This design was run with modified .lib files in place of the original ASAP7 PDK's. Gate delays, capacitances and power were changed (see the excerpt below), so these are not the results of the original ASAP7. The PDK's .lef, .gds and wire RC files are unchanged.

### config.mk
export PLATFORM = asap7
export DESIGN_NAME = fifo_fwft
export DESIGN_NICKNAME = d
export VERILOG_FILES = /design/src/rtl/fifo_pkg.sv /design/src/rtl/fwft_buf.sv /design/src/rtl/fifo_fwft.sv
export SDC_FILE = /design/constraint.sdc
export NUM_CORES = 1
export LEC_CHECK = 0
export BC_NLDM_LIB_FILES = /design/modified/asap7sc7p5t_AO_RVT_FF_nldm_211120.lib /design/modified/asap7sc7p5t_INVBUF_RVT_FF_nldm_220122.lib /design/modified/asap7sc7p5t_OA_RVT_FF_nldm_211120.lib /design/modified/asap7sc7p5t_SIMPLE_RVT_FF_nldm_211120.lib /design/modified/asap7sc7p5t_SEQ_RVT_FF_nldm_220123.lib
export BUFFER_PORTS_ARGS = -buffer_cell BUFx2_ASAP7_75t_R
export CORE_MARGIN = 3
export CORE_UTILIZATION = 55
export CORNER = BC
export DETAILED_ROUTE_END_ITERATION = 12
export GPL_TIMING_DRIVEN = 1
export PLACE_DENSITY_LB_ADDON = 0.12
export SYNTH_ARGS = -nofsm -noshare
export SYNTH_HDL_FRONTEND = slang
export SYNTH_SLANG_ARGS = --single-unit
### constraint.sdc
# times in ps, capacitances in fF
create_clock -name clock -period 128 [get_ports clock]
set_input_delay 12.8 -clock clock [delete_from_list [all_inputs] [get_ports clock]]
set_output_delay 12.8 -clock clock [all_outputs]
set_load 5 [all_outputs]
### src/rtl/fifo_pkg.sv
// fifo_pkg: shared occupancy encoding and output-buffer depth for the FWFT read stage
package fifo_pkg;
    localparam int DEPTH_OUT = 2;
    typedef enum logic [1:0] {EMPTY = 2'd0, ONE = 2'd1, FULL = 2'd2} occ_t;
endpackage

### src/rtl/fwft_buf.sv
// fwft_buf: two-entry head/tail register pair holding words already read from RAM
module fwft_buf
    import fifo_pkg::*;
#(
    parameter int DATA_WIDTH = 8
) (
    input  logic                  clock,
    input  logic                  reset,
    input  logic                  push,
    input  logic                  pop,
    input  logic [DATA_WIDTH-1:0] din,
    output logic [DATA_WIDTH-1:0] dout,
    output occ_t                  occ
);
    logic [DATA_WIDTH-1:0] head, tail, head_nxt, tail_nxt;
    occ_t occ_nxt;
    always_ff @(posedge clock) begin
        if (reset) begin
            occ  <= EMPTY;
            head <= '0;
            tail <= '0;
        end else begin
            occ  <= occ_nxt;
            head <= head_nxt;
            tail <= tail_nxt;
        end
    end
    // push with pop on a single word replaces the head directly; on a full pair the tail shifts up
    always_comb begin
        occ_nxt  = occ;
        head_nxt = head;
        tail_nxt = tail;
        case (occ)
            EMPTY: begin
                head_nxt = push ? din : head;
                occ_nxt  = push ? ONE : EMPTY;
            end
            ONE: begin
                head_nxt = (push && pop) ? din : head;
                tail_nxt = (push && !pop) ? din : tail;
                occ_nxt  = (push && !pop) ? FULL : (!push && pop) ? EMPTY : ONE;
            end
            FULL: begin
                head_nxt = pop ? tail : head;
                tail_nxt = (pop && push) ? din : tail;
                occ_nxt  = (pop && !push) ? ONE : FULL;
            end
            default: occ_nxt = EMPTY;
        endcase
    end
    assign dout = head;
endmodule

### src/rtl/fifo_fwft.sv
// fifo_fwft: turns an empty/inc FIFO read port into a first-word-fall-through valid/ready stream
// Define FIFO_FWFT_LEVEL_EN to expose out_level (words owned by this stage, buffered plus in flight).
module fifo_fwft
    import fifo_pkg::*;
#(
    parameter int DATA_WIDTH = 8,
    parameter int DEPTH_OUT  = 2
) (
    input  logic                  clock,
    input  logic                  reset,
    input  logic                  empty,
    output logic                  rd_inc,
    input  logic [DATA_WIDTH-1:0] rd_data,
    output logic                  out_valid,
    input  logic                  out_ready,
    output logic [DATA_WIDTH-1:0] out_data
`ifdef FIFO_FWFT_LEVEL_EN
    ,
    output logic [1:0]            out_level
`endif
);
    if (DEPTH_OUT != fifo_pkg::DEPTH_OUT) begin : g_bad_depth
        $error("fifo_fwft: DEPTH_OUT must be 2");
    end
    occ_t occ;
    logic inflight, pop;
    logic [1:0] level, need;
    assign pop       = out_valid && out_ready;
    assign out_valid = occ != EMPTY;
    assign level     = occ + 2'(inflight);
    // fetch only if the word arriving next cycle is guaranteed a free slot
    assign need      = level - 2'(pop);
    assign rd_inc    = !reset && !empty && need <= 2'd1;
    always_ff @(posedge clock) begin
        inflight <= reset ? 1'b0 : rd_inc;
    end
    fwft_buf #(.DATA_WIDTH(DATA_WIDTH)) u_buf (
        .clock (clock),
        .reset (reset),
        .push  (inflight),
        .pop   (pop),
        .din   (rd_data),
        .dout  (out_data),
        .occ   (occ)
    );
`ifdef FIFO_FWFT_LEVEL_EN
    assign out_level = level;
`endif
endmodule

### asap7_excerpts/config.mk
# Some lines of asap7/config.mk
# A value set with ?= is a default, which the design's own settings replace.
export DONT_USE_CELLS          = *x1p*_ASAP7* *xp*_ASAP7*
export DONT_USE_CELLS          += SDF* ICG*
export MIN_ROUTING_LAYER       ?= M2
export MIN_CLK_ROUTING_LAYER   ?= M4
export MAX_ROUTING_LAYER       ?= M7
### asap7_excerpts/tech.lef
# Some lines of asap7/lef/asap7_tech_1x_201209.lef
LAYER M2
  TYPE ROUTING ;
  DIRECTION HORIZONTAL ;
  WIDTH 0.018 ;
  PITCH 0.045 0.036 ;
END M2
LAYER M3
  TYPE ROUTING ;
  DIRECTION VERTICAL ;
  PITCH 0.036 ;
  WIDTH 0.018 ;
END M3
LAYER M4
  TYPE ROUTING ;
  DIRECTION HORIZONTAL ;
  PITCH 0.048 ;
  WIDTH 0.024 ;
END M4
LAYER M5
  TYPE ROUTING ;
  DIRECTION VERTICAL ;
  PITCH 0.048 ;
  WIDTH 0.024 ;
END M5
LAYER M6
  TYPE ROUTING ;
  DIRECTION HORIZONTAL ;
  PITCH 0.064 ;
  WIDTH 0.032 ;
END M6
LAYER M7
  TYPE ROUTING ;
  DIRECTION VERTICAL ;
  PITCH 0.064 ;
  WIDTH 0.032 ;
  TYPE ROUTING ;
  DIRECTION VERTICAL ;
END M7
# Some lines of asap7/lef/asap7sc7p5t_28_R_1x_220121a.lef
SITE asap7sc7p5t
  CLASS CORE ;
  SIZE 0.054 BY 0.270 ;
END asap7sc7p5t
### asap7_excerpts/setRC.tcl
# Some lines of asap7/setRC.tcl
# Resistance in kohm and capacitance in fF, per um of wire. Final timing uses extracted values instead.
set_layer_rc -layer M2 -resistance 4.62311E-02 -capacitance 1.84542E-01
set_layer_rc -layer M3 -resistance 3.63251E-02 -capacitance 1.53955E-01
set_layer_rc -layer M4 -resistance 2.03083E-02 -capacitance 1.89434E-01
set_layer_rc -layer M5 -resistance 1.93005E-02 -capacitance 1.71593E-01
set_layer_rc -layer M6 -resistance 1.18619E-02 -capacitance 1.76146E-01
set_layer_rc -layer M7 -resistance 1.25311E-02 -capacitance 1.47030E-01
set_wire_rc -signal -resistance 3.23151E-02 -capacitance 1.73323E-01
set_wire_rc -clock -resistance 5.13971E-02 -capacitance 1.44549E-01
### asap7_excerpts/modified/cells.lib
/* modified .lib: these are not the original PDK's values */
/* An excerpt, not the whole library; the values are the modified ones that the flow read. Cells:
   for some kinds of gate, the type with the most instances after synthesis. Some cells of the worst
   setup path after synthesis are included. Some of that path's arcs have their delay table, with
   only the index points near the path's slews and loads. Where several tables fit an arc's edges,
   the slowest sets its delay; tables that set no delay on this path are left out. Further tables
   are examples, with their first few index points only. Units and nominal conditions, the same in
   each file, are given once. Other cells, attributes and tables are omitted. */
/* /design/modified/asap7sc7p5t_AO_RVT_FF_nldm_211120.lib (modified) */
library (asap7sc7p5t_AO_RVT_FF_nldm_211120) {
  delay_model : table_lookup;
  capacitive_load_unit (1,ff);
  leakage_power_unit : "1pW";
  time_unit : "1ps";
  voltage_unit : "1V";
  nom_voltage : 0.77;
  lu_table_template (delay_template_7x7_x1) {
    variable_1 : input_net_transition;
    variable_2 : total_output_net_capacitance;
  }
  power_lut_template (power_template_7x7_x1) {
    variable_1 : input_transition_time;
    variable_2 : total_output_net_capacitance;
  }
  cell (AOI221x1_ASAP7_75t_R) {
    area : 0.20412;
    leakage_power () {
      value : 107.103;
    }
    pin (Y) {
      direction : output;
      function : "(!A1 * !B1 * !C) + (!A1 * !B2 * !C) + (!A2 * !B1 * !C) + (!A2 * !B2 * !C)";
      timing () {
        related_pin : "B2";
        timing_sense : negative_unate;
        timing_type : combinational;
        when : "(A1 * !A2 * B1 * !C)";
        cell_rise (delay_template_7x7_x1) {
          index_1 ("10, 20, 40");
          index_2 ("0.72, 1.44");
          values ( \
            "10.918, 13.6479", \
            "12.9295, 15.9151", \
            "15.7459, 19.3293" \
          );
        }
      }
      internal_power () {
        related_pin : "C";
        when : "(!A1 * !A2 * !B1 * !B2)";
        rise_power (power_template_7x7_x1) {
          index_1 ("5, 10, 20");
          index_2 ("0.72, 1.44");
          values ( \
            "0.255645, 0.25876", \
            "0.249399, 0.25262", \
            "0.248628, 0.251004" \
          );
        }
      }
    }
    pin (A1) {
      direction : input;
      capacitance : 1.00493;
    }
    pin (A2) {
      direction : input;
      capacitance : 0.9576;
    }
    pin (B1) {
      direction : input;
      capacitance : 1.0074;
    }
    pin (B2) {
      direction : input;
      capacitance : 0.965314;
    }
    pin (C) {
      direction : input;
      capacitance : 0.981941;
    }
  }
}
/* /design/modified/asap7sc7p5t_INVBUF_RVT_FF_nldm_220122.lib (modified) */
library (asap7sc7p5t_INVBUF_RVT_FF_nldm_211120) {
  lu_table_template (delay_template_7x7_x1) {
    variable_1 : input_net_transition;
    variable_2 : total_output_net_capacitance;
  }
  cell (BUFx2_ASAP7_75t_R) {
    area : 0.0729;
    leakage_power () {
      value : 167.869;
    }
    pin (Y) {
      direction : output;
      function : "A";
    }
    pin (A) {
      direction : input;
      capacitance : 0.594353;
    }
  }
  cell (BUFx3_ASAP7_75t_R) {
    area : 0.08748;
    pin (Y) {
      direction : output;
      function : "A";
      timing () {
        related_pin : "A";
        timing_sense : positive_unate;
        timing_type : combinational;
        cell_fall (delay_template_7x7_x1) {
          index_1 ("10, 20");
          index_2 ("2.88, 5.76, 11.52");
          values ( \
            "11.3966, 13.4017, 16.9534", \
            "13.6762, 15.685, 19.2462" \
          );
        }
      }
    }
    pin (A) {
      direction : input;
      capacitance : 0.714318;
    }
  }
  cell (INVx1_ASAP7_75t_R) {
    area : 0.04374;
    leakage_power () {
      value : 56.426;
    }
    pin (Y) {
      direction : output;
      function : "!A";
      timing () {
        related_pin : "A";
        timing_sense : negative_unate;
        timing_type : combinational;
        cell_rise (delay_template_7x7_x1) {
          index_1 ("5, 10, 20");
          index_2 ("0.72, 1.44");
          values ( \
            "3.14032, 4.33438", \
            "4.03397, 5.35117", \
            "5.29867, 7.04831" \
          );
        }
      }
    }
    pin (A) {
      direction : input;
      capacitance : 0.704227;
    }
  }
}
/* /design/modified/asap7sc7p5t_OA_RVT_FF_nldm_211120.lib (modified) */
library (asap7sc7p5t_OA_RVT_FF_nldm_211120) {
  lu_table_template (delay_template_7x7_x1) {
    variable_1 : input_net_transition;
    variable_2 : total_output_net_capacitance;
  }
  cell (OA21x2_ASAP7_75t_R) {
    area : 0.10206;
    leakage_power () {
      value : 138.52;
    }
    pin (Y) {
      direction : output;
      function : "(A1 * B) + (A2 * B)";
      timing () {
        related_pin : "A2";
        timing_sense : positive_unate;
        timing_type : combinational;
        cell_rise (delay_template_7x7_x1) {
          index_1 ("5, 10, 20");
          index_2 ("1.44, 2.88");
          values ( \
            "10.8022, 12.6051", \
            "11.7807, 13.5834", \
            "13.7163, 15.5144" \
          );
        }
      }
    }
    pin (A1) {
      direction : input;
      capacitance : 0.69256;
    }
    pin (A2) {
      direction : input;
      capacitance : 0.726309;
    }
    pin (B) {
      direction : input;
      capacitance : 0.71268;
    }
  }
}
/* /design/modified/asap7sc7p5t_SIMPLE_RVT_FF_nldm_211120.lib (modified) */
library (asap7sc7p5t_SIMPLE_RVT_FF_nldm_250407) {
  lu_table_template (delay_template_7x7) {
    variable_1 : input_net_transition;
    variable_2 : total_output_net_capacitance;
  }
  power_lut_template (power_template_7x7) {
    variable_1 : input_transition_time;
    variable_2 : total_output_net_capacitance;
  }
  cell (AND3x1_ASAP7_75t_R) {
    area : 0.08748;
    cell_leakage_power : 141.861;
    leakage_power () {
      value : 141.861;
    }
    pin (Y) {
      direction : output;
      function : "(A * B * C)";
      timing () {
        related_pin : "A";
        timing_sense : positive_unate;
        timing_type : combinational;
        cell_rise (delay_template_7x7) {
          index_1 ("5, 10");
          index_2 ("0.72, 1.44, 2.88");
          values ( \
            "11.3844, 13.2347, 16.3941", \
            "12.292, 14.132, 17.2865" \
          );
        }
      }
      internal_power () {
        related_pin : "C";
        rise_power (power_template_7x7) {
          index_1 ("5, 10, 20");
          index_2 ("0.72, 1.44, 2.88");
          values ( \
            "0.401959, 0.412874, 0.426047", \
            "0.390106, 0.400904, 0.414118", \
            "0.379109, 0.386173, 0.397944" \
          );
        }
      }
    }
    pin (A) {
      direction : input;
      capacitance : 0.607589;
    }
    pin (B) {
      direction : input;
      capacitance : 0.569576;
    }
    pin (C) {
      direction : input;
      capacitance : 0.600238;
    }
  }
  cell (NAND2x1_ASAP7_75t_R) {
    area : 0.08748;
    cell_leakage_power : 108.074;
    leakage_power () {
      value : 108.074;
    }
    pin (Y) {
      direction : output;
      function : "(!A) + (!B)";
      timing () {
        related_pin : "A";
        timing_sense : negative_unate;
        timing_type : combinational;
        cell_rise (delay_template_7x7) {
          index_1 ("5, 10, 20");
          index_2 ("0.72, 1.44, 2.88");
          values ( \
            "5.9713, 7.51304, 10.51", \
            "7.23336, 8.78431, 11.8016", \
            "9.46661, 11.312, 14.4483" \
          );
        }
      }
    }
    pin (A) {
      direction : input;
      capacitance : 0.938713;
    }
    pin (B) {
      direction : input;
      capacitance : 0.940078;
    }
  }
  cell (NOR2x1_ASAP7_75t_R) {
    area : 0.08748;
    cell_leakage_power : 52.7538;
    leakage_power () {
      value : 52.7538;
    }
    pin (Y) {
      direction : output;
      function : "(!A * !B)";
      timing () {
        related_pin : "A";
        timing_sense : negative_unate;
        timing_type : combinational;
        cell_rise (delay_template_7x7) {
          index_1 ("5, 10, 20");
          index_2 ("0.72, 1.44");
          values ( \
            "5.4229, 6.93272", \
            "6.39697, 7.95498", \
            "7.65188, 9.50947" \
          );
        }
      }
    }
    pin (A) {
      direction : input;
      capacitance : 0.926024;
    }
    pin (B) {
      direction : input;
      capacitance : 0.938561;
    }
  }
  cell (OR2x2_ASAP7_75t_R) {
    area : 0.08748;
    pin (Y) {
      direction : output;
      function : "(A) + (B)";
      timing () {
        related_pin : "B";
        timing_sense : positive_unate;
        timing_type : combinational;
        cell_fall (delay_template_7x7) {
          index_1 ("5, 10");
          index_2 ("1.44, 2.88");
          values ( \
            "14.4403, 16.6183", \
            "15.767, 17.9489" \
          );
        }
      }
    }
    pin (A) {
      direction : input;
      capacitance : 0.734872;
    }
    pin (B) {
      direction : input;
      capacitance : 0.732214;
    }
  }
  cell (OR3x1_ASAP7_75t_R) {
    area : 0.08748;
    cell_leakage_power : 124.499;
    leakage_power () {
      value : 124.499;
    }
    pin (Y) {
      direction : output;
      function : "(A) + (B) + (C)";
    }
    pin (A) {
      direction : input;
      capacitance : 0.83673;
    }
    pin (B) {
      direction : input;
      capacitance : 0.784879;
    }
    pin (C) {
      direction : input;
      capacitance : 0.827223;
    }
  }
}
/* /design/modified/asap7sc7p5t_SEQ_RVT_FF_nldm_220123.lib (modified) */
library (asap7sc7p5t_SEQ_RVT_FF_nldm_220123) {
  lu_table_template (delay_template_7x7) {
    variable_1 : input_net_transition;
    variable_2 : total_output_net_capacitance;
  }
  power_lut_template (passive_power_template_7x1) {
    variable_1 : input_transition_time;
  }
  cell (DFFHQNx1_ASAP7_75t_R) {
    area : 0.2916;
    leakage_power () {
      value : 363.182;
    }
    pin (QN) {
      direction : output;
      function : "IQN";
      timing () {
        related_pin : "CLK";
        timing_sense : non_unate;
        timing_type : rising_edge;
        cell_rise (delay_template_7x7) {
          index_1 ("5, 10");
          index_2 ("0.72, 1.44, 2.88");
          values ( \
            "19.9154, 21.8809, 25.0944", \
            "20.8434, 22.7854, 26.0026" \
          );
        }
      }
    }
    pin (CLK) {
      direction : input;
      capacitance : 0.490689;
      internal_power () {
        when : "(!D * !QN)";
        fall_power (passive_power_template_7x1) {
          index_1 ("5, 10");
          values ( \
            "0.832129, 0.825412" \
          );
        }
      }
    }
    pin (D) {
      direction : input;
      capacitance : 0.584069;
    }
    ff (IQN,IQNN) {
      clocked_on : "CLK";
      next_state : "!D";
    }
  }
}
(results with the modified .lib)
# ---- Yosys cells after proc, flatten, opt, wreduce, memory -nomap -nowiden
# Index checks and enable logic that the tools add are counted.
dict set report totals {
  inputBits 12
  regBits 19
}
dict set report op_classes {
  n_eq_ne 7
  n_lt_le_gt_ge 1
  add_sub_neg 2
  reduce_logical 16
  mux 11
}
# operator n
set ops {}
lappend ops {{$mux W8} 4}
lappend ops {{$pmux W8 S3} 1}
lappend ops {{$pmux W8 S2} 1}
lappend ops {{$logic_and A1 B1 Y1} 6}
lappend ops {{$ne A2 B1 Y1 const B} 3}
lappend ops {{$pmux W2 S3} 1}
lappend ops {{$logic_not A1 Y1} 4}
lappend ops {{$mux W2} 2}
lappend ops {{$ne A2 B2 Y1 const B} 2}
lappend ops {{$reduce_and A4 Y1} 1}
lappend ops {{$reduce_bool A2 Y1} 2}
lappend ops {{$reduce_and A3 Y1} 1}
lappend ops {{$reduce_bool A3 Y1} 1}
lappend ops {{$add A2 B1 Y2} 1}
lappend ops {{$eq A2 B1 Y1 const B} 1}
lappend ops {{$eq A2 B2 Y1 const B} 1}
lappend ops {{$le A2 B1 Y1 const B} 1}
lappend ops {{$logic_not A2 Y1} 1}
lappend ops {{$mux W1} 2}
lappend ops {{$sub A2 B1 Y2} 1}

# ---- Longest topological paths before layout
dict set report depth {
  depth_word 6
  mapped_depth 7
  mapped_depth_nobuf 4
}

# ---- Modules after synthesis
# From an unflattened synthesis, not the netlist that was laid out.
dict set report unflattened {
  cells_unflattened 133
  hier_area_um2 16.840
}
# mod cells_each n_inst seq_area_each_um2 area_per_inst_um2
set by_module_without_submodules {}
lappend by_module_without_submodules {fwft_buf 119 1 5.249 15.338}
lappend by_module_without_submodules {fifo_fwft 14 1 0.292 1.502}

# ---- Least setup slack after synthesis
# OpenSTA, ideal clock, no wires.
dict set report synth_timing {
  path_type {register -> register}
  from {reg u_buf.occ[1]}
  to {reg u_buf.head[7] (netlist: u_buf.dout[7])}
  stages_incl_launch_ff 8
  setup_ps 8.8
  path_buffers 3
  arrival_ps 105.6
  setup_slack_ps 13.7
  cell_sequence {DFFHQNx1 -> BUFx6f -> OAI21x1 -> OR2x2 -> BUFx2 -> BUFx3 -> AOI221x1 -> OA21x2}
}
dict set report synth_via {
  elab_chain_cells 5
  elab_cells_between_ends 12
}
# element line_no
set synth_lines {}
lappend synth_lines {{from (decl)} fwft_buf.sv:13} ;# output occ_t occ
lappend synth_lines {{from (signal assigned)} fwft_buf.sv:23} ;# occ <= occ_nxt;
lappend synth_lines {{$reduce_bool A2 Y1} fifo_fwft.sv:29} ;# assign out_valid = occ != EMPTY;
lappend synth_lines {{$logic_and A1 B1 Y1} fifo_fwft.sv:28} ;# assign pop = out_valid && out_ready;
lappend synth_lines {{$logic_and A1 B1 Y1} fwft_buf.sv:39} ;# head_nxt = (push && pop) ? din : head;
lappend synth_lines {{$ne A2 B1 Y1 (no line)} -}
lappend synth_lines {{$reduce_and A4 Y1 (no line)} -}
lappend synth_lines {{to (signal assigned)} fwft_buf.sv:24} ;# head <= head_nxt;
lappend synth_lines {{to (decl)} fwft_buf.sv:15} ;# logic [DATA_WIDTH-1:0] head, tail, head_nxt, tail_nxt;
# Parallel ways exist; a longest one is shown, timed or not.
# A chain may end at the register's enable or synchronous reset.

# ---- Final worst setup path
dict set report layout_timing {
  from {reg u_buf.occ[1]}
  to {out rd_inc}
}
dict set report layout_via {
  elab_chain_cells 5
  elab_cells_between_ends 6
}
# element line_no
set layout_lines {}
lappend layout_lines {{branches (longest 2 deep; another with $add A2 B1 Y2)} -}
lappend layout_lines {{$sub A2 B1 Y2 (*)} fifo_fwft.sv:32} ;# assign need = level - 2'(pop);
lappend layout_lines {{$le A2 B1 Y1 (*)} fifo_fwft.sv:33} ;# assign rd_inc = !reset && !empty && need <= 2'd1;
lappend layout_lines {{$logic_and A1 B1 Y1 (*)} fifo_fwft.sv:33}
lappend layout_lines {{to (decl)} fifo_fwft.sv:12} ;# output logic rd_inc,
# Every way passes the cells marked *.

# ---- The excerpt's cells in the synthesized netlist
# lib_cell n total_area_um2
set synth_cells_by_type {}
lappend synth_cells_by_type {DFFHQNx1 19 5.540}
lappend synth_cells_by_type {INVx1 19 0.831}
lappend synth_cells_by_type {AOI221x1 16 3.266}
lappend synth_cells_by_type {AND3x1 16 1.400}
lappend synth_cells_by_type {OA21x2 9 0.919}
lappend synth_cells_by_type {NOR2x1 8 0.700}
lappend synth_cells_by_type {BUFx2 6 0.437}
lappend synth_cells_by_type {OR3x1 3 0.262}
lappend synth_cells_by_type {NAND2x1 2 0.175}
lappend synth_cells_by_type {BUFx3 1 0.087}
lappend synth_cells_by_type {OR2x2 1 0.087}
lappend synth_cells_by_type {{other types (9)} 16 1.852}
lappend synth_cells_by_type {total 116 15.557}

# ---- Cell delays on the worst setup path before layout
# OpenSTA, ideal clock, no wires.
dict set report synth_launch {
  path_type {register -> register}
  launch_clk_at_ps 0.0
}
# lib_cell arc edge_in_out input_slew_ps output_load_fF arc_delay_ps t_out_ps
set synth_path_arcs {}
lappend synth_path_arcs {DFFHQNx1 CLK->QN rise->rise 0.0 1.37 20.8 20.8}
lappend synth_path_arcs {BUFx6f A->Y rise->rise 10.0 5.63 10.6 31.4}
lappend synth_path_arcs {OAI21x1 B->Y rise->fall 6.7 1.22 5.6 37.1}
lappend synth_path_arcs {OR2x2 B->Y fall->fall 8.1 0.59 14.0 51.0}
lappend synth_path_arcs {BUFx2 A->Y fall->fall 5.3 7.47 16.0 67.0}
lappend synth_path_arcs {BUFx3 A->Y fall->fall 15.8 6.96 15.5 82.5}
lappend synth_path_arcs {AOI221x1 B2->Y fall->rise 11.0 0.73 11.1 93.6}
lappend synth_path_arcs {OA21x2 A2->Y rise->rise 16.3 0.58 11.9 105.6}
dict set report synth_capture {
  arrival_ps 105.6
  required_time_ps 119.2
  setup_slack_ps 13.7
}

(results with the modified .lib)
==> run metrics <==
status=finished, violations left; failing checks=setup timing; total track usage=under 10%; largest area contributor in the netlist=DFFHQNx1; Compound-Gate Fraction of Synth Area=31.6%; Site Rows=18; Pre-Repair DR Iteration Count=3; Die W=11.3 um; post-synth top area share=~36%; Worst Tran Pin Value=57.0 ps; final period utilization=104%; LEAKAGE=about 21 nW; WP data arrival=around 120 ps; DRC Markers=0; number of global-route vias before repair=approximately 1.0k; WL M2=approximately 130 um; Mapped Nets=approximately 130; # nets final=~160; min cycle time layout=134 ps; area share of fa/ha/maj cells after synthesis=0%; Critical Path Fanout Max=4; top cells by area, synth=DFFHQNx1 (36%), AOI221x1 (21%), AND3x1 (9.0%), OA21x2 (5.9%), INVx1 (5.3%); total wire length=333 um; Synth Instances=between 100 and 150; Max Cap Violations=0; Inserted Clock Buffers=3; n_diodes=0; Pwr Density=approximately 29,000 nW/um^2; Starting Density=about three fifths; Routed WL per cell=between 1.5 and 2 um; R2R depth=5; Setup CP Type=flop to output pin; Congestion Overflow GR=0; H-tree Lvls=1; Setup crit end kind=output pin; Distinct cells, synth=20; vias=approximately 1.1k; final-report setup violation count=1; Hold Path Depth=3; unrepaired setup endpoints after global routing=true; post-synthesis simple-gate area fraction=between 20% and 30%; # clock sinks=19; Final Hold Vio Count=0; WL M3=around 140 um; routability cong.=between 0.4 and 0.5; Post-DP Area=17.6 sq um; clock latency at the later pin of the worst-skew pair=about 25 ps; root buffer cell=BUFx2; largest net degree at the start of global routing=19; final worst setup slack=-5.61 ps; drt via density=approximately 6.4; Synthesis Warnings=1; xor and xnor area share after synthesis=0%; Synth Register Bits=19; I/O pin count=22; Layout Area Growth over Synthesis=21.2%; full die area=128 sq um; cell chain of the critical path=OR4x1 -> OA211x2 -> NOR3x1 -> BUFx3; Critical Path Stages=4; Clk pin slew, worst setup/hold paths=between 15 and 20 ps; routed wl M4=44 um; post-route cell area=roughly 19 sq um; Critical Path RT=115 ps; core area=25.7 sq um; sequential share of the synthesized area=a little over a third; worst min path class=input pin to flop; I/O Buffers=21; synthesized area per cell=0.134 sq um; Cell Area, Synth=between 15 and 20 sq um; 1st-iter DRT viols=10; remaining antenna violation count=0; Top delay family on crit path=simple AND/OR/NAND/NOR gates; DPL Wire Length=approximately 250 um; Die Height=11.3 um; element type at the critical path start=flop; worst vdd ir=approximately 14,000 uV; Clock Skew=about 2.1 ps; share of cells above drive strength 1=38.5%; Buf+Inv Stages, Crit Path=1; largest family of logic cells by synthesized area=compound AO/OA/AOI/OAI gates; fmax=7480 MHz; CTS tree=done; Rel. slew slack=~82%; fin. max-slew vios=0; max incr delay on CP=30 ps; pre-CTS setup slack=between 8 and 9 ps; CP max-delay cell=DFFHQNx2; Max Buffers Root-to-Sink=2; first-pass GRT wire length=approximately 520 um
[what timing repair did]
action | in CTS | in global routing
setup endpoints to repair | 1 | 1
setup buffers | 5 | 1
pin swaps | 3 | 2
hold buffers | 1 | 0
hold endpoints to repair | 1 | 0
resized for setup | 6 | 0
[layout by cell type (no fill, tap or decap), types with 8 or more instances in the layout]
master    count
BUFx2        24
OA21x2        9
DFFHQNx1     16
NOR2x1        8
BUFx3        10
INVx1        18
AOI221x1     16
AND3x1       16
[synthesized netlist by cell type]
library cell and count:
OR2x2 1, INVx1 19, BUFx3 1, OR4x1 1
NOR2x1 8, BUFx2 6, DFFHQNx1 19, NAND2x1 2
AOI21x1 2, OAI21x1 1, AOI221x1 16, AND3x1 16
NOR3x1 2, BUFx6f 3, AO21x1 3, OR3x1 3
INVx2 2, OA211x2 1, OA21x2 9, NAND2x2 1
[final timing paths]
kind                  from  slack, ps             to
max           u_buf.occ[1]         -6         rd_inc
min             rd_data[5]          4  u_buf.tail[5]
max reg2reg   u_buf.occ[0]          2  u_buf.tail[4]
min reg2reg  u_buf.tail[5]         29  u_buf.tail[5]
[worst register-to-register path: cells and delay by family (launching register included)]
family / cells / stage delay [ps]
flip-flops: 1 / 27
AND/OR/NAND/NOR: 1 / 21
AO/OA/AOI/OAI: 2 / 53
buffers and inverters: 2 / 16
[flip-flops by register name, summed over array words and instances (netlist names)]
name	cells
u_buf.dout	8
u_buf.occ	2
inflight	1
u_buf.tail	8
[cell families after synthesis]
logic type / after synthesis
buffers and inverters: 31
flip-flops: 19
AND/OR/NAND/NOR: 34
AO/OA/AOI/OAI: 32
[layout make-up]
| type | instances | area (sq um) |
|---|---|---|
| Multi-Input combinational cell | 66 | 8.11 |
| Tap cell | 36 | 1.05 |
| Inverter | 21 | 0.962 |
| Fill cell | 134 | 6.87 |
| Sequential cell | 19 | 5.58 |
| Clock buffer | 4 | 0.452 |
| Timing Repair Buffer | 33 | 2.70 |
[layer usage]
| metal | GRT usage (%) | vias up | part of all wire (%) |
|---|---|---|---|
| M7 | 0 | - | 0 |
| M6 | 0 | 0 | 0 |
| M5 | 1.60 | 0 | 5.4 |
| M4 | 2.06 | 12 | 13 |
| M3 | 5.10 | 67 | 41 |
| M2 | 7.08 | 603 | 40 |
| M1 | - | 458 | - |
[power breakdown]
part | leakage (nW) | internal (mW) | switching [mW] | total [mW]
clock | 0.692 | 0.103 | 0.0708 | 0.174
combinational | 12.4 | 0.0416 | 0.0542 | 0.0959
sequential | 7.81 | 0.268 | 0.00448 | 0.273
[per-stage QoR]
stage | hold WS (ps) | cells | setup TNS, ps | utilization, % | power (mW)
4_1_cts | 3.28 | 178 | -4.44 | 73.0 | 0.544
5_1_grt | 4.02 | 179 | -9.03 | 73.3 | 0.553
6_report | 3.78 | 179 | -5.61 | 73.3 | 0.542
2_1_floorplan | 12.8 | 116 | 0 | - | 0.345
3_5_place_dp | 23.6 | 168 | 0 | 68.5 | 0.370
3_3_place_gp | 23.4 | 168 | 0 | 68.5 | 0.369
Power figures use the tool's default switching activity.
